**config.mk**
```make
export PLATFORM = ihp-sg13g2
export DESIGN_NAME = alu_regfile_pc
export DESIGN_NICKNAME = d
export VERILOG_FILES = /design/src/rtl/alu_regfile_pc.sv
export SDC_FILE = /design/constraint.sdc
export NUM_CORES = 1
export LEC_CHECK = 0
export BUFFER_PORTS_ARGS = -buffer_cell sg13g2_buf_2
export CAP_MARGIN = 20
export CORE_UTILIZATION = 45
export CTS_CLUSTER_SIZE = 7
export DETAILED_ROUTE_END_ITERATION = 16
export GPL_TIMING_DRIVEN = 0
export MAX_ROUTING_LAYER = Metal4
export PLACE_DENSITY_LB_ADDON = 0.2
export SLEW_MARGIN = 15
export SYNTH_ARGS = -nofsm -noshare
export SYNTH_HDL_FRONTEND = slang
export SYNTH_SLANG_ARGS = --single-unit
```
**constraint.sdc**
```tcl
create_clock -name clk -period 1.9 [get_ports clk]
set_clock_uncertainty 0.05 [all_clocks]
set_input_delay 0 -clock clk [delete_from_list [all_inputs] [get_ports clk]]
set_output_delay 0 -clock clk [all_outputs]
set_load 0.01 [all_outputs]
```
**src/rtl/alu_regfile_pc.sv**
```systemverilog
// Hephaestus datapath: 16-function combinational ALU + SREG, 8x8 register file (1-cycle reads), 8-bit PC.
// No backpressure; enables come from the sequencer. Define ALU_MUL_EN to build the 8x8 multiplier for fsl 2.
module alu_regfile_pc (
  input  logic       clk,
  input  logic       rst_n,
  input  logic       rd_en,
  input  logic [2:0] ra_num,
  input  logic [2:0] rb_num,
  output logic [7:0] ra_data,
  output logic [7:0] rb_data,
  input  logic       wr_en,
  input  logic       wr_hi_en,
  input  logic [2:0] rc_num,
  input  logic [7:0] rc_data,
  input  logic [7:0] rc_hi_data,
  input  logic [7:0] alu_a,
  input  logic [7:0] alu_b,
  input  logic [3:0] alu_fsl,
  output logic [7:0] alu_lo,
  output logic [7:0] alu_hi,
  output logic [3:0] alu_flags,
  input  logic       sreg_en,
  output logic [3:0] sreg,
  input  logic       jump,
  input  logic       hold,
  input  logic [7:0] jump_line,
  output logic [7:0] pc,
  output logic [7:0] pc_next
);

  localparam logic [3:0] FnAdd = 4'd0,  FnSub = 4'd1,  FnMul = 4'd2,  FnAnd = 4'd3;
  localparam logic [3:0] FnOr  = 4'd4,  FnXor = 4'd5,  FnNot = 4'd6,  FnNeg = 4'd7;
  localparam logic [3:0] FnShl = 4'd8,  FnShr = 4'd9,  FnAsr = 4'd10, FnRol = 4'd11;
  localparam logic [3:0] FnRor = 4'd12, FnInc = 4'd13, FnDec = 4'd14, FnCmp = 4'd15;

  logic [7:0] regs [8];
  logic [2:0] rcHiNum;
  assign rcHiNum = rc_num + 3'd1;

  // Reads sample the array before this edge's writes land, giving read-before-write.
  always_ff @(posedge clk or negedge rst_n) begin
    if (!rst_n) begin
      for (int i = 0; i < 8; i++) regs[i] <= '0;
      ra_data <= '0;
      rb_data <= '0;
    end else begin
      if (rd_en) begin
        ra_data <= regs[ra_num];
        rb_data <= regs[rb_num];
      end
      if (wr_en)    regs[rc_num]  <= rc_data;
      if (wr_hi_en) regs[rcHiNum] <= rc_hi_data;
    end
  end

  logic [8:0]  sum9;
  logic [8:0]  diff9;
  logic [7:0]  lo;
  logic [7:0]  hi;
  logic [7:0]  nzSrc;
  logic        cFlag;
  logic        vFlag;
  logic        zFlag;
  logic        nFlag;

  assign sum9  = {1'b0, alu_a} + {1'b0, alu_b};
  assign diff9 = {1'b0, alu_a} - {1'b0, alu_b};

  always_comb begin
    lo    = '0;
    hi    = '0;
    cFlag = 1'b0;
    vFlag = 1'b0;
    case (alu_fsl)
      FnAdd: begin
        lo    = sum9[7:0];
        cFlag = sum9[8];
        vFlag = (alu_a[7] == alu_b[7]) && (sum9[7] != alu_a[7]);
      end
      FnSub, FnCmp: begin
        lo    = (alu_fsl == FnCmp) ? alu_a : diff9[7:0];
        cFlag = diff9[8];
        vFlag = (alu_a[7] != alu_b[7]) && (diff9[7] != alu_a[7]);
      end
      FnMul: begin
`ifdef ALU_MUL_EN
        {hi, lo} = {8'd0, alu_a} * {8'd0, alu_b};
        cFlag    = |hi;
`endif
      end
      FnAnd: lo = alu_a & alu_b;
      FnOr:  lo = alu_a | alu_b;
      FnXor: lo = alu_a ^ alu_b;
      FnNot: lo = ~alu_a;
      FnNeg: begin
        lo    = 8'd0 - alu_a;
        cFlag = |alu_a;
        vFlag = (alu_a == 8'h80);
      end
      FnShl: begin lo = {alu_a[6:0], 1'b0};     cFlag = alu_a[7]; end
      FnShr: begin lo = {1'b0, alu_a[7:1]};     cFlag = alu_a[0]; end
      FnAsr: begin lo = {alu_a[7], alu_a[7:1]}; cFlag = alu_a[0]; end
      FnRol: begin lo = {alu_a[6:0], alu_a[7]}; cFlag = alu_a[7]; end
      FnRor: begin lo = {alu_a[0], alu_a[7:1]}; cFlag = alu_a[0]; end
      FnInc: begin
        {cFlag, lo} = {1'b0, alu_a} + 9'd1;
        vFlag       = (alu_a == 8'h7F);
      end
      FnDec: begin
        lo    = alu_a - 8'd1;
        cFlag = (alu_a == 8'h00);
        vFlag = (alu_a == 8'h80);
      end
    endcase
  end

  // CMP passes A through but reports N/Z of the subtraction; MUL judges N/Z on the full product.
  assign nzSrc = (alu_fsl == FnCmp) ? diff9[7:0] : lo;
  assign zFlag = (alu_fsl == FnMul) ? ({hi, lo} == 16'd0) : (nzSrc == 8'd0);
  assign nFlag = (alu_fsl == FnMul) ? hi[7] : nzSrc[7];

  assign alu_lo    = lo;
  assign alu_hi    = hi;
  assign alu_flags = {vFlag, nFlag, zFlag, cFlag};

  always_ff @(posedge clk or negedge rst_n) begin
    if (!rst_n)       sreg <= '0;
    else if (sreg_en) sreg <= alu_flags;
  end

  assign pc_next = pc + 8'd1;

  always_ff @(posedge clk or negedge rst_n) begin
    if (!rst_n)     pc <= '0;
    else if (jump)  pc <= jump_line;
    else if (!hold) pc <= pc_next;
  end

endmodule

```
**ihp-sg13g2_excerpts/config.mk**
```make
# Some lines of ihp-sg13g2/config.mk
# The design's config.mk overrides what is set with ?=.
export DONT_USE_CELLS += \
sg13g2_lgcp_1 \
sg13g2_sighold \
sg13g2_slgcp_1 \
sg13g2_dfrbp_2
export MIN_ROUTING_LAYER    ?= Metal2
export MAX_ROUTING_LAYER    ?= Metal5
```
**ihp-sg13g2_excerpts/tech.lef**
```lef
# Some lines of ihp-sg13g2/lef/sg13g2_tech.lef
LAYER Metal1
  TYPE ROUTING ;
  DIRECTION HORIZONTAL ;
  PITCH 0.42 ;
  WIDTH 0.16 ;
END Metal1
LAYER Metal2
  TYPE ROUTING ;
  DIRECTION VERTICAL ;
  PITCH 0.48 ;
  WIDTH 0.20 ;
END Metal2
LAYER Metal3
  TYPE ROUTING ;
  DIRECTION HORIZONTAL ;
  PITCH 0.42 ;
  WIDTH 0.20 ;
END Metal3
LAYER Metal4
  TYPE ROUTING ;
  DIRECTION VERTICAL ;
  PITCH 0.48 ;
  WIDTH 0.20 ;
END Metal4
LAYER Metal5
  TYPE ROUTING ;
  DIRECTION HORIZONTAL ;
  PITCH 0.42 ;
  WIDTH 0.20 ;
END Metal5
# Some lines of ihp-sg13g2/lef/sg13g2_stdcell.lef
SITE CoreSite
  CLASS CORE ;
  SIZE 0.48 BY 3.78 ;
END CoreSite
```
**ihp-sg13g2_excerpts/setRC.tcl**
```tcl
# Some lines of ihp-sg13g2/setRC.tcl
# Resistance in kohm and capacitance in pF, per um of wire. Final timing uses extracted values instead.
set_layer_rc -layer Metal2 -resistance 2.53519E-03 -capacitance 1.69121E-04
set_layer_rc -layer Metal3 -resistance 1.54329E-03 -capacitance 1.82832E-04
set_layer_rc -layer Metal4 -resistance 6.31424E-04 -capacitance 1.66454E-04
set_layer_rc -layer Metal5 -resistance 6.84051E-04 -capacitance 8.57431E-05
set_wire_rc -signal -resistance 2.07259E-03 -capacitance 1.73072E-04
set_wire_rc -clock -resistance 2.48603E-03 -capacitance 1.44812E-04
```
**ihp-sg13g2_excerpts/cells.lib**
```liberty
/* An excerpt, not the whole library; the values are those that the flow read. Cells: for some kinds
   of gate, the type with the most total area after synthesis (run 1). Some cells of the worst setup
   path after synthesis (run 1) are included. Some of that path's arcs have their delay table, with
   only the index points near the path's slews and loads. Of an arc's conditions, only those that
   set its delay on the path are kept. Everything else is left out. */
/* ihp-sg13g2/lib/sg13g2_stdcell_typ_1p20V_25C.lib */
library (sg13g2_stdcell_typ_1p20V_25C) {
  delay_model : table_lookup;
  capacitive_load_unit (1,pf);
  leakage_power_unit : "1pW";
  time_unit : "1ns";
  voltage_unit : "1V";
  nom_temperature : 25;
  nom_voltage : 1.2;
  operating_conditions (sg13g2_stdcell_typ_1p20V_25C) {
    process : 1;
    temperature : 25;
    voltage : 1.2;
  }
  lu_table_template (TIMING_DELAY_7x7ds1) {
    variable_1 : input_net_transition;
    variable_2 : total_output_net_capacitance;
  }
  cell (sg13g2_a21oi_1) {
    area : 9.072;
    cell_leakage_power : 114.477;
    pin (Y) {
      direction : "output";
      function : "!((A1*A2)+B1)";
    }
    pin (A1) {
      direction : "input";
      capacitance : 0.00301392;
    }
    pin (A2) {
      direction : "input";
      capacitance : 0.00304949;
    }
    pin (B1) {
      direction : "input";
      capacitance : 0.00287829;
    }
  }
  cell (sg13g2_a221oi_1) {
    area : 14.5152;
    pin (Y) {
      direction : "output";
      function : "!((A1*A2)+(B1*B2)+C1)";
      timing () {
        related_pin : "B2";
        timing_sense : negative_unate;
        timing_type : combinational;
        when : "(A1 * !A2 * B1 * !C1)";
        cell_rise (TIMING_DELAY_7x7ds1) {
          index_1 ("0.0186, 0.0966");
          index_2 ("0.001, 0.0234, 0.039");
          values ( \
            "0.107336, 0.3069, 0.444153", \
            "0.136267, 0.33759, 0.475176" \
          );
        }
      }
    }
    pin (A1) {
      direction : "input";
      capacitance : 0.00296655;
    }
    pin (A2) {
      direction : "input";
      capacitance : 0.00300247;
    }
    pin (B1) {
      direction : "input";
      capacitance : 0.00292453;
    }
    pin (B2) {
      direction : "input";
      capacitance : 0.00302059;
    }
    pin (C1) {
      direction : "input";
      capacitance : 0.0028559;
    }
  }
  cell (sg13g2_buf_16) {
    area : 45.36;
    pin (X) {
      direction : "output";
      function : "A";
      timing () {
        related_pin : "A";
        timing_sense : positive_unate;
        timing_type : combinational;
        cell_fall (TIMING_DELAY_7x7ds1) {
          index_1 ("0.0186, 0.0966");
          index_2 ("0.001, 0.3744");
          values ( \
            "0.0631229, 0.12956", \
            "0.100157, 0.167888" \
          );
        }
      }
    }
    pin (A) {
      direction : "input";
      capacitance : 0.0170499;
    }
  }
  cell (sg13g2_dfrbpq_1) {
    area : 48.9888;
    cell_leakage_power : 510.516;
    pin (Q) {
      direction : "output";
      function : "IQ";
    }
    pin (CLK) {
      direction : "input";
      capacitance : 0.00276968;
    }
    pin (D) {
      direction : "input";
      capacitance : 0.00141962;
    }
    pin (RESET_B) {
      direction : "input";
      capacitance : 0.00508666;
    }
    ff (IQ,IQN) {
      clear : "RESET_B'";
      clocked_on : "CLK";
      next_state : "D";
    }
  }
  cell (sg13g2_mux2_1) {
    area : 18.144;
    cell_leakage_power : 246.339;
    pin (X) {
      direction : "output";
      function : "(!S*A0)+(S*A1)";
    }
    pin (A0) {
      direction : "input";
      capacitance : 0.00278055;
    }
    pin (A1) {
      direction : "input";
      capacitance : 0.00288461;
    }
    pin (S) {
      direction : "input";
      capacitance : 0.00505031;
    }
  }
  cell (sg13g2_nor2_2) {
    area : 10.8864;
    pin (Y) {
      direction : "output";
      function : "!(A+B)";
      timing () {
        related_pin : "B";
        timing_sense : negative_unate;
        timing_type : combinational;
        cell_rise (TIMING_DELAY_7x7ds1) {
          index_1 ("0.0186, 0.0966, 0.174");
          index_2 ("0.001, 0.0234, 0.039");
          values ( \
            "0.0310609, 0.0993172, 0.144975", \
            "0.0515849, 0.133242, 0.179925", \
            "0.062146, 0.161613, 0.212425" \
          );
        }
      }
    }
    pin (A) {
      direction : "input";
      capacitance : 0.00580332;
    }
    pin (B) {
      direction : "input";
      capacitance : 0.00560432;
    }
  }
  cell (sg13g2_o21ai_1) {
    area : 9.072;
    pin (Y) {
      direction : "output";
      function : "!((A1+A2)*B1)";
      timing () {
        related_pin : "A2";
        timing_sense : negative_unate;
        timing_type : combinational;
        cell_fall (TIMING_DELAY_7x7ds1) {
          index_1 ("0.0186, 0.0966, 0.174");
          index_2 ("0.001, 0.0234");
          values ( \
            "0.0393224, 0.133673", \
            "0.0625656, 0.168741", \
            "0.0752713, 0.197652" \
          );
        }
      }
    }
    pin (A1) {
      direction : "input";
      capacitance : 0.00337155;
    }
    pin (A2) {
      direction : "input";
      capacitance : 0.0033406;
    }
    pin (B1) {
      direction : "input";
      capacitance : 0.00320963;
    }
  }
}
```
## The excerpt's cells in the synthesized netlist (run 1)

Cells by type:

| cell type | number | total area (um2) |
|---|---|---|
| dfrbpq_1 | 92 | 4507.0 |
| mux2_1 | 83 | 1506.0 |
| a21oi_1 | 98 | 889.1 |
| o21ai_1 | 58 | 526.2 |
| a221oi_1 | 13 | 188.7 |
| buf_16 | 1 | 45.4 |
| nor2_2 | 3 | 32.7 |
| types not in the excerpt (31) | 577 | 6146.4 |
| all cells | 925 | 13841.2 |

## Cell delays on the worst setup path before layout (run 1)

OpenSTA, ideal clock, no wires.

- Path kind: input-to-reg
- Arrival at the input port: 0.0000 ns

Arc by arc:

| cell type | timing arc | edge in and out | slew at the input (ns) | load capacitance (pF) | arc delay (ns) | output arrival (ns) |
|---|---|---|---|---|---|---|
| buf_16 | A->X | fall->fall | 0.0000 | 0.0359 | 0.0605 | 0.0605 |
| a22oi_1 | A2->Y | fall->rise | 0.0221 | 0.0065 | 0.0950 | 0.1555 |
| o21ai_1 | A2->Y | rise->fall | 0.0946 | 0.0061 | 0.0860 | 0.2414 |
| a221oi_1 | B2->Y | fall->rise | 0.0587 | 0.0164 | 0.2597 | 0.5011 |
| a21oi_2 | A2->Y | rise->fall | 0.2708 | 0.0114 | 0.1336 | 0.6347 |
| nor2_2 | B->Y | fall->rise | 0.0820 | 0.0132 | 0.0910 | 0.7258 |
| mux2_1 | S->X | rise->fall | 0.0810 | 0.0058 | 0.1795 | 0.9053 |
| a221oi_1 | A2->Y | fall->rise | 0.0464 | 0.0121 | 0.2282 | 1.1335 |
| nand3_1 | B->Y | rise->fall | 0.2195 | 0.0032 | 0.1193 | 1.2528 |
| o21ai_1 | A2->Y | fall->rise | 0.0764 | 0.0014 | 0.0832 | 1.3360 |

- Arrival time: 1.3360 ns
- Data required time: 1.7213 ns
- Path slack: 0.3853 ns

==> results by group, run 1 <==
Placed design
  – Final Wtd Congestion: a little under 0.7
  – Post-placement worst setup slack: -181 ps
  – Number of placed instances with taps included: approximately 1100
  – Input/output buffers: between 60 and 70
  – DP HPWL: ~27000 um

Critical path
  – Launching point of the worst reg2reg path: pc[0]$_DFFE_PN0P_
  – Crit Path Class: in -> out
  – Critical Path Fanout Max: 8
  – Reg-to-reg slack, setup: ~470 ps
  – Capturing element type of the critical path: primary output
  – Data required, critical path: approximately 1900 ps
  – Data arrival, critical path: around 1700 ps
  – Worst setup SP type: input port
  – Crit Reg-Reg Endpoint: pc[7]$_DFFE_PN0P_
  – Number of cells on the worst reg-to-reg path: 8

Route
  – Metal4 wire len: ~1200 um
  – WL Metal3: approximately 17000 um
  – Total detailed-routing wirelength: 35800 um
  – Metal2 Routed Length: between 15000 and 20000 um
  – Number of nets with antenna violations after routing: 0
  – First-pass detailed-route iteration total: 4
  – Via density per instance: ~6.7
  – Iteration-0 DRC Markers: around 450
  – Post-route DRC violation count: 0
  – Routed vias: 7477
  – Routed length per instance: ~32 um

Synth
  – Synth area leader: dfrbpq_1
  – Post-synthesis cell area: around 14000 um2
  – Top-area cell type share of the netlist area: 0.326
  – Average footprint of a synthesized cell: approximately 15 um2
  – Top post-synthesis cells by area: dfrbpq_1, mux2_1, mux4_1
  – Most frequently used flop master after synthesis: dfrbpq_1
  – Sequential share of the synthesized area: 0.326
  – Number of warnings issued by yosys: 1
  – Synth Register Bits: 92
  – Count of distinct cell types in the synthesized netlist: 38
  – Gate count of the mapped netlist: about 900

Power and ir drop
  – Sw Share: 0.222
  – Pwr per Cell Area: around 400 nW/um2
  – Combinational Power Share: 0.227
  – Internal Dissipation: 5.17 mW
  – Share of power burned in the clock network: 0.283
  – Overall power of the completed layout: about 6.7 mW
  – Peak supply drop: 9.44 mV
  – Sequential fraction of design power: 0.490
  – Static leakage: around 970 nW
  – P_sw: between 1 and 1.5 mW

Clock network
  – Clock-pin slew on the worst setup and hold paths: roughly 30 ps
  – TritonCTS clock tree: built
  – H-tree depth: 4
  – Sinks on the clock net: approximately 90
  – Cts bufs inserted: 17
  – Clock latency at the later pin of the worst-skew pair: 300 ps
  – CTS root buffer: buf_8
  – Maximum root-to-sink buffer count: 2

Final layout
  – Most common cell after layout, fill and taps aside: buf_1
  – Final net count: between 1000 and 1500
  – Ratio of cells with drive above 1 in the final layout: 0.133
  – Final Non-Filler Cells: around 1100
  – # diodes: 0
  – Top library cells by usage in the layout, fill and taps aside: buf_1, a21oi_1, dfrbpq_1
  – Layout Area Growth over Synthesis: 19.9%

Die
  – Tapcell count: 0
  – Die Wd: 210 um
  – Die Footprint: 44300 um2
  – Die extent in y: 210 um
  – Placeable Area: ~30000 um2
  – Num ports: ~120
  – Effective utilization at floorplan: 0.456
  – Number of core rows: 46

Status
  – Violated checks: max-fanout violations
  – Run status: finished, violations left

GRT
  – Remaining global-route overflow: 0
  – Total track usage: 0.148
  – Number of global-route vias before repair: between 7000 and 8000
  – First-pass GRT wire length: approximately 55000 um
  – Number of antenna violations at the first check in global routing: 0
  – Largest net degree at the start of global routing: 17

STA
  – Unrepaired setup endpoints after global routing: no
  – Number of max-slew violations in the final report: 0
  – Hold violation count in the final report: 0
  – Worst setup margin: about 110 ps
  – Final period demand of the worst path: 1790 ps
  – Worst Max-Slew Pin Slew: 453 ps
  – Summed negative setup slack over all endpoints: 0 ps
  – Max-fanout violation count: 1
  – Number of setup violations in the final report: 0
  – Achievable clock frequency: 559 MHz
  – Share of the clock period used by the worst path: 0.941
  – Max transition margin: 0.820

Worst hold path
  – Classification of the worst-slack hold path: in -> async

Run
  – Max-cap violation count: 0
==> worst max-delay path by stage <==
stage,cells after the start,slack (ps),endpoint,startpoint
6_report,14,110,alu_flags[1],alu_fsl[1]
5_1_grt,15,3,alu_flags[1],alu_fsl[3]
4_1_cts,15,20,alu_flags[1],alu_fsl[1]
3_5_place_dp,14,-180,sreg[1]$_DFFE_PN0P_,alu_fsl[0]
3_3_place_gp,13,30,alu_flags[1],alu_fsl[1]
2_1_floorplan,10,390,sreg[1]$_DFFE_PN0P_,alu_a[1]
==> sequential cells by signal, summed over array words and instances, names as in the netlist <==
| signal | cells |
|---|---|
| sreg | 4 |
| rb_data | 8 |
| regs | 64 |
| ra_data | 8 |
| pc | 8 |
==> cell usage after synthesis (15+ instances only) <==
cell / count
a21oi_1: 98
a22oi_1: 22
and2_1: 19
buf_1: 93
buf_2: 15
dfrbpq_1: 92
inv_1: 20
mux2_1: 83
mux4_1: 32
nand2_1: 76
nand2b_1: 18
nand3_1: 28
nor2_1: 82
nor2b_1: 56
nor3_1: 15
o21ai_1: 58
xnor2_1: 25
==> worst max-delay path, cell delays in order <==
cell	delay, ps
buf_2	70
buf_2	90
buf_4	120
nor2_1	50
mux2_1	140
and2_1	190
a221oi_1	200
and4_1	200
o21ai_1	120
nor4_2	200
a22oi_1	130
nor2_1	80
buf_1	70
buf_2	80
==> routing by layer <==
metal   part of all wire  vias to the layer above  global-route usage
Metal2              0.48                     3546               0.252
Metal4             0.034                        0            0.000100
Metal3              0.48                      227               0.181
Metal5                 0                        -                   -
Metal1                 -                     3704                   -
==> cell type report <==
| cell class | instances | area, um2 |
|---|---|---|
| multi-input cells | 694 | 8270 |
| repair buffers | 174 | 1840 |
| clock buffers | 17 | 749 |
| tie cells | 8 | 58.1 |
| clock inverters | 4 | 21.8 |
| plain buffers | 114 | 1030 |
| inverters | 21 | 123 |
| fillers | 1722 | 13800 |
| flip-flops and latches | 92 | 4510 |
==> cells by family (layout without fill, tap and decap cells) <==
family          Yosys count  after routing  share of synthesized area
flops                    92             92                      0.326
xor+xnor                 38             38                     0.0399
buf+inv                 138            330                     0.0819
mux                     115            115                      0.197
compound gates          202            202                      0.143
other cells               1              8                   0.000524
simple gates            339            339                      0.212
==> through the flow <==
| step | area [um2] | util | hold slack (ps) |
|---|---|---|---|
| global placement | 14500 | 0.476 | 120 |
| floorplan | 13900 | - | 45.6 |
| CTS | 16400 | 0.540 | 3.57 |
| global route | 16600 | 0.546 | 3.01 |
| finish | 16600 | 0.546 | 0.146 |
| detailed placement | 14900 | 0.491 | 121 |
==> repair_timing <==
action,in CTS,in global routing
hold buffers,39,0
endpoints found under the setup margin,2,2
setup buffers,3,6
pin swaps,4,10
gates resized for setup,11,34
endpoints found under the hold margin,78,0
==> power groups by stage <==
stage	sequential [mW]	combinational, mW	clock [mW]
global route	3.29	1.63	1.95
CTS	3.26	1.47	1.89
detailed placement	3.28	1.38	0
global placement	3.28	1.34	0
finish	3.26	1.51	1.88
floorplan	3.25	0.969	0
(Power assumes the default switching activity.)
==> inputs of run 2 (changes only) <==
--- a/config.mk
+++ b/config.mk
@@ -15,2 +15,3 @@
 export PLACE_DENSITY_LB_ADDON = 0.2
+export SKIP_LAST_GASP = 1
 export SLEW_MARGIN = 15
==> constraint.sdc (replaced) <==
create_clock -name clk -period 1.9 [get_ports clk]
set_clock_uncertainty 0.05 [all_clocks]
set_input_delay 0.38 -clock clk [delete_from_list [all_inputs] [get_ports clk]]
set_output_delay 0.38 -clock clk [all_outputs]
set_load 0.01 [all_outputs]
==> results by group, run 2 (synthesis results as in run 1) <==
STA
  – Number of setup violations in the final report: 11 (was 0)
  – Worst setup margin: -410 ps (was 112 ps)
  – Achievable clock frequency: 433 MHz (was 559 MHz)
  – Max transition margin: 0.814 (was 0.820)
  – Hold violation count in the final report: 0 (unchanged)
  – Unrepaired setup endpoints after global routing: yes (was no)
  – Worst Max-Slew Pin Slew: 467 ps (was 453 ps)
  – Final period demand of the worst path: 2310 ps (was 1790 ps)
  – Max-fanout violation count: 1 (unchanged)
  – Number of max-slew violations in the final report: 0 (unchanged)
  – Share of the clock period used by the worst path: 1.22 (was 0.941)
  – Tightest hold margin: 203 ps (was 0.146 ps)
  – Summed negative setup slack over all endpoints: -2430 ps (was 0 ps)

Die
  – Die extent in y: 210 um (unchanged)
  – Placeable Area: 30400 um2 (unchanged)
  – Die Footprint: 44300 um2 (unchanged)
  – Num ports: 117 (unchanged)
  – Tapcell count: 0 (unchanged)
  – Effective utilization at floorplan: 0.456 (unchanged)
  – Die Wd: 210 um (unchanged)
  – Number of core rows: 46 (unchanged)

Final layout
  – Share of the core filled with cells in the final layout: 0.572 (was 0.546)
  – Ratio of cells with drive above 1 in the final layout: 0.179 (was 0.133)
  – Most common cell after layout, fill and taps aside: buf_1 (unchanged)
  – Largest Register: regs (unchanged)
  – Sequential cell area: 4510 um2 (unchanged)
  – Area of the multi-input gates: 8380 um2 (was 8270 um2)
  – # diodes: 0 (unchanged)
  – Top library cells by usage in the layout, fill and taps aside: buf_1, buf_2, a21oi_1, dfrbpq_1, mux2_1 (was buf_1, a21oi_1, dfrbpq_1)
  – Layout Area Growth over Synthesis: 25.5% (was 19.9%)
  – Number of flip-flops in the largest register: 64 (unchanged)
  – Post-layout instance area: 17400 um2 (was 16600 um2)
  – Final net count: 1225 (was 1183)
  – Final-layout fill cell count: 1625 (was 1722)

Critical path
  – Crit Path Class: in -> out (unchanged)
  – Cell type of the slowest stage on the worst timing path: nor4_2 (was a221oi_1)
  – Data required, critical path: 1470 ps (was 1850 ps)
  – CP bufs+invs: 6 (was 5)
  – Critical path's largest stage delay: 180 ps (was 200 ps)
  – Capturing element type of the critical path: primary output (unchanged)
  – Kind of cell adding the most delay to the critical path: simple AND/OR/NAND/NOR gates (unchanged)
  – Data arrival, critical path: 1880 ps (was 1740 ps)
  – Worst setup SP type: input port (unchanged)
  – Cell breakdown of the critical path: buf_8 -> buf_8 -> buf_1 -> mux2_1 -> and2_2 -> buf_1 -> a221oi_1 -> nand4_1 -> buf_2 -> nor4_2 -> a22oi_1 -> nor2_1 -> buf_2 (was buf_2 -> buf_2 -> buf_4 -> nor2_1 -> mux2_1 -> and2_1 -> a221oi_1 -> and4_1 -> o21ai_1 -> nor4_2 -> a22oi_1 -> nor2_1 -> buf_1 -> buf_2)
  – Critical Path Fanout Max: 7 (was 8)
  – Reg-to-reg slack, setup: 660 ps (was 470 ps)

Route
  – Iteration-0 DRC Markers: 563 (was 454)
  – Number of nets with antenna violations after routing: 0 (unchanged)
  – Routed length per instance: 32.2 um (was 31.8 um)
  – Total detailed-routing wirelength: 37600 um (was 35800 um)
  – Metal4 wire len: 1990 um (was 1230 um)
  – First-pass detailed-route iteration total: 4 (unchanged)
  – Routed vias: 7822 (was 7477)
  – Via density per instance: 6.71 (was 6.65)
  – Metal2 Routed Length: 17600 um (was 17200 um)
  – WL Metal3: 17900 um (was 17300 um)
  – Post-route DRC violation count: 0 (unchanged)
  – Uppermost metal layer occupied by signal nets: Metal4 (unchanged)

Clock network
  – Cts bufs inserted: 17 (unchanged)
  – TritonCTS clock tree: built (unchanged)
  – H-tree depth: 4 (unchanged)
  – CTS root buffer: buf_8 (unchanged)
  – Maximum root-to-sink buffer count: 2 (unchanged)
  – Clock-pin slew on the worst setup and hold paths: 30 ps (about the same)
  – Sinks on the clock net: 92 (unchanged)
  – Clock latency at the later pin of the worst-skew pair: 300 ps (about the same)

Power and ir drop
  – Peak supply drop: 6.13 mV (was 9.44 mV)
  – Static leakage: 947 nW (was 968 nW)
  – Pwr per Cell Area: 387 nW/um2 (was 401 nW/um2)

Placed design
  – Final Wtd Congestion: 0.683 (about the same)
  – DP HPWL: 27100 um (about the same)
  – Post-DP Area: 14900 um2 (about the same)
  – Input/output buffers: 64 (unchanged)

GRT
  – First-pass GRT wire length: 56500 um (was 54900 um)
  – Remaining global-route overflow: 0 (unchanged)
  – Number of antenna violations at the first check in global routing: 0 (unchanged)
  – Number of global-route vias before repair: 7959 (was 7747)
  – Total track usage: 0.154 (was 0.148)
  – Largest net degree at the start of global routing: 17 (unchanged)

Status
  – Run status: finished, violations left (unchanged)
  – Violated checks: max-fanout violations, negative setup slack (was max-fanout violations)

Worst hold path
  – Classification of the worst-slack hold path: in -> reg (was in -> async)

Run
  – Max-cap violation count: 0 (unchanged)
[run 2: cell types whose count changed in the layout (fill, tap and decap cells not counted), sizes merged]
cell / delta
buf: +81
dlygate4sd3: -39
[run 2: layout make-up]
class | instances | area share
Clock buffer | 17 | 0.0432
Tie cell | 8 | 0.00334
Sequential cell | 92 | 0.260
Inverter | 21 | 0.00731
Buffer | 106 | 0.0672
Clock inverter | 4 | 0.00125
Timing Repair Buffer | 224 | 0.136
Multi-Input combinational cell | 694 | 0.482
[run 2: worst paths after layout]
kind                            cells after the start                     end                 from
worst max register to register                      8       pc[7]$_DFFE_PN0P_    pc[0]$_DFFE_PN0P_
min in group asynchronous                           3       pc[6]$_DFFE_PN0P_                rst_n
worst min-delay path                                3       pc[3]$_DFFE_PN0P_         jump_line[3]
worst min register to register                      2     sreg[1]$_DFFE_PN0P_  sreg[1]$_DFFE_PN0P_
worst max-delay path                               13            alu_flags[1]           alu_fsl[0]
max in group asynchronous                           5  ra_data[7]$_DFFE_PN0P_                rst_n
[run 2: stage by stage]
stage / instances / power, mW / worst slack, ps
2_1_floorplan: 932 / 4.22 / -243
3_3_place_gp: 996 / 4.61 / -764
3_5_place_dp: 1059 / 4.66 / -926
4_1_cts: 1167 / 6.70 / -387
5_1_grt: 1166 / 6.96 / -517
6_report: 1166 / 6.73 / -410
[run 2: tightest hold or removal path: stages]
cell and delay [ps]:
buf_2 60, nand2_1 40, o21ai_1 40
[run 2: power by group]
| part | switching (mW) | internal, mW |
|---|---|---|
| logic | 0.712 | 0.878 |
| clock network | 0.609 | 1.27 |
| registers | 0.176 | 3.09 |
| total | 1.50 | 5.23 |
[run 2: routing by layer]
metal   GRT usage  vias up
Metal3      0.189      345
Metal2      0.258     3686
Metal1          -     3791
Metal5          -        -
Metal4    0.00320        0
[run 2: repair_timing]
action / in CTS / in global routing
hold buffers: 0 / 0
gates resized for setup: 116 / 28
setup endpoints to repair: 14 / 16
setup buffers: 111 / 30
pin swaps: 49 / 30
==> inputs of run 3 (changes only) <==
Settings changed: CORE_ASPECT_RATIO set to 0.8, CORE_MARGIN set to 20.
==> results by group, run 3 (synthesis results as in run 1) <==
Worst hold path
  – Classification of the worst-slack hold path: in -> reg (unchanged)
  – WHS Path Cells: 3 (unchanged)

Critical path
  – Critical Path Fanout Max: 7 (unchanged)
  – Capturing element type of the critical path: primary output (unchanged)
  – Crit Path Class: in -> out (unchanged)
  – Data required, critical path: 1470 ps (about the same)
  – Data arrival, critical path: 1960 ps (was 1880 ps)
  – Worst setup SP type: input port (unchanged)
  – Number of cells on the worst reg-to-reg path: 8 (unchanged)

Final layout
  – Layout Area Growth over Synthesis: 23.8% (was 25.5%)
  – Sequential cell area: 4510 um2 (unchanged)
  – Ratio of cells with drive above 1 in the final layout: 0.162 (was 0.179)
  – Top library cells by usage in the layout, fill and taps aside: buf_1, a21oi_1, dfrbpq_1 (was buf_1, buf_2, a21oi_1, dfrbpq_1, mux2_1)
  – Largest Register: regs (unchanged)
  – Area of the multi-input gates: 8350 um2 (was 8380 um2)
  – # diodes: 0 (unchanged)
  – Share of the core filled with cells in the final layout: 0.579 (was 0.572)
  – Number of flip-flops in the largest register: 64 (unchanged)
  – Most common cell after layout, fill and taps aside: buf_1 (unchanged)
  – Final-layout fill cell count: 1585 (was 1625)
  – Final net count: 1220 (was 1225)
  – Final Non-Filler Cells: 1161 (was 1166)

Clock network
  – Sinks on the clock net: 92 (unchanged)
  – Cts bufs inserted: 17 (unchanged)
  – Maximum root-to-sink buffer count: 2 (unchanged)
  – Clock-pin slew on the worst setup and hold paths: 30 ps (about the same)
  – Hold buffers post-CTS: 0 (unchanged)
  – H-tree depth: 4 (unchanged)
  – Clock latency at the later pin of the worst-skew pair: 300 ps (about the same)
  – CTS root buffer: buf_8 (unchanged)
  – TritonCTS clock tree: built (unchanged)

GRT
  – Number of global-route vias before repair: 7665 (was 7959)
  – Total track usage: 0.145 (was 0.154)
  – First-pass GRT wire length: 55600 um (was 56500 um)
  – Remaining global-route overflow: 0 (unchanged)
  – Number of antenna violations at the first check in global routing: 0 (unchanged)
  – Largest net degree at the start of global routing: 17 (unchanged)

STA
  – Worst setup margin: -488 ps (was -410 ps)
  – Max transition margin: 0.816 (was 0.814)
  – Hold violation count in the final report: 0 (unchanged)
  – Max-fanout violation count: 1 (unchanged)
  – Final period demand of the worst path: 2390 ps (was 2310 ps)
  – Number of setup violations in the final report: 11 (unchanged)
  – Number of max-slew violations in the final report: 0 (unchanged)
  – Share of the clock period used by the worst path: 1.26 (was 1.22)
  – Summed negative setup slack over all endpoints: -3250 ps (was -2430 ps)
  – Unrepaired setup endpoints after global routing: yes (unchanged)
  – Achievable clock frequency: 419 MHz (was 433 MHz)
  – Worst Max-Slew Pin Slew: 460 ps (was 467 ps)
  – Tightest hold margin: 193 ps (was 203 ps)

Power and ir drop
  – Sequential fraction of design power: 0.487 (was 0.485)
  – Share of power burned in the clock network: 0.280 (was 0.279)
  – Internal Dissipation: 5.20 mW (was 5.23 mW)
  – Sw Share: 0.227 (was 0.222)
  – Pwr per Cell Area: 392 nW/um2 (was 387 nW/um2)
  – Combinational Power Share: 0.233 (was 0.236)
  – Static leakage: 902 nW (was 947 nW)
  – Peak supply drop: 8.19 mV (was 6.13 mV)
  – P_sw: 1.53 mW (was 1.50 mW)

Route
  – Routed vias: 7465 (was 7822)
  – Post-route DRC violation count: 0 (unchanged)
  – Via density per instance: 6.43 (was 6.71)
  – Routed length per instance: 32.7 um (was 32.2 um)
  – Iteration-0 DRC Markers: 547 (was 563)
  – Number of nets with antenna violations after routing: 0 (unchanged)
  – First-pass detailed-route iteration total: 5 (was 4)
  – Total detailed-routing wirelength: 37900 um (was 37600 um)

Die
  – Num ports: 117 (unchanged)
  – Die extent in y: 197 um (was 210 um)
  – Die Footprint: 46500 um2 (was 44300 um2)
  – Number of core rows: 40 (was 46)
  – Placeable Area: 29600 um2 (was 30400 um2)
  – Die Wd: 236 um (was 210 um)
  – Effective utilization at floorplan: 0.467 (was 0.456)
  – Tapcell count: 0 (unchanged)

Status
  – Violated checks: max-fanout violations, negative setup slack (unchanged)
  – Run status: finished, violations left (unchanged)

Placed design
  – Post-placement worst setup slack: -1030 ps (was -926 ps)
  – Input/output buffers: 64 (unchanged)
  – DP HPWL: 28700 um (was 27100 um)
  – Number of placed instances with taps included: 1058 (was 1059)
  – Final Wtd Congestion: 0.640 (was 0.683)

Run
  – Max-cap violation count: 0 (unchanged)
## run 3: cell count changes in the layout (fill, tap and decap cells not counted), moves of 2 or more
| cell | change |
|---|---|
| nor2_1 | +2 |
| buf_8 | +4 |
| a21oi_1 | +3 |
| buf_2 | -11 |
| nor2_2 | -2 |
| a21oi_2 | -3 |
| buf_16 | -5 |
| buf_1 | +9 |
| buf_4 | -2 |
## run 3: critical path, cell delays in order
cell and delay [ps]:
buf_8 60, buf_16 70, nor4_2 220, nand2_2 120, mux2_1 140, a22oi_1 90, and4_1 170, o21ai_1 120
nor4_2 250, a22oi_1 130, nor2_1 90, buf_2 110
## run 3: through the flow
step	cell area (um2)	total power, mW
2_1_floorplan	13900	4.22
3_3_place_gp	14500	4.63
3_5_place_dp	14900	4.68
4_1_cts	16800	6.69
5_1_grt	17100	6.96
6_report	17100	6.72
## run 3: timing repair
action,4_1_cts,5_1_grt
pin swaps,42,28
hold endpoints to repair,0,0
setup buffers,68,25
endpoints found under the setup margin,14,15
gates resized for setup,100,22
## run 3: worst paths after layout
check | start | end | slack (ps)
worst max-delay path | alu_a[2] | alu_flags[1] | -490
worst min-delay path | jump_line[2] | pc[2]$_DFFE_PN0P_ | 190
worst max register to register | pc[0]$_DFFE_PN0P_ | pc[7]$_DFFE_PN0P_ | 600
worst min register to register | sreg[1]$_DFFE_PN0P_ | sreg[1]$_DFFE_PN0P_ | 250
max in group asynchronous | rst_n | regs[32]$_DFF_PN0_ | 600
min in group asynchronous | rst_n | regs[13]$_DFF_PN0_ | 600
## run 3: routing by layer
layer / GRT usage / wire length, um / vias up
Metal5: - / 0 / -
Metal1: - / - / 3770
Metal3: 0.206 / 20500 / 219
Metal2: 0.214 / 16400 / 3476
Metal4: 0 / 997 / 0
## run 3: area by class of cell
| class | count | share of cell area |
|---|---|---|
| plain buffers | 109 | 0.0667 |
| clock buffers | 17 | 0.0437 |
| clock inverters | 4 | 0.00127 |
| inverters | 21 | 0.00709 |
| multi-input cells | 694 | 0.487 |
| flip-flops and latches | 92 | 0.263 |
| tie cells | 8 | 0.00339 |
| repair buffers | 216 | 0.128 |
## run 3: power by group through the flow
stage          logic [mW]  clock network (mW)  registers (mW)
3_5_place_dp         1.39                   0            3.29
3_3_place_gp         1.34                   0            3.29
6_report             1.57                1.88            3.27
5_1_grt              1.69                1.96            3.31
4_1_cts              1.51                1.90            3.27
2_1_floorplan       0.970                   0            3.25
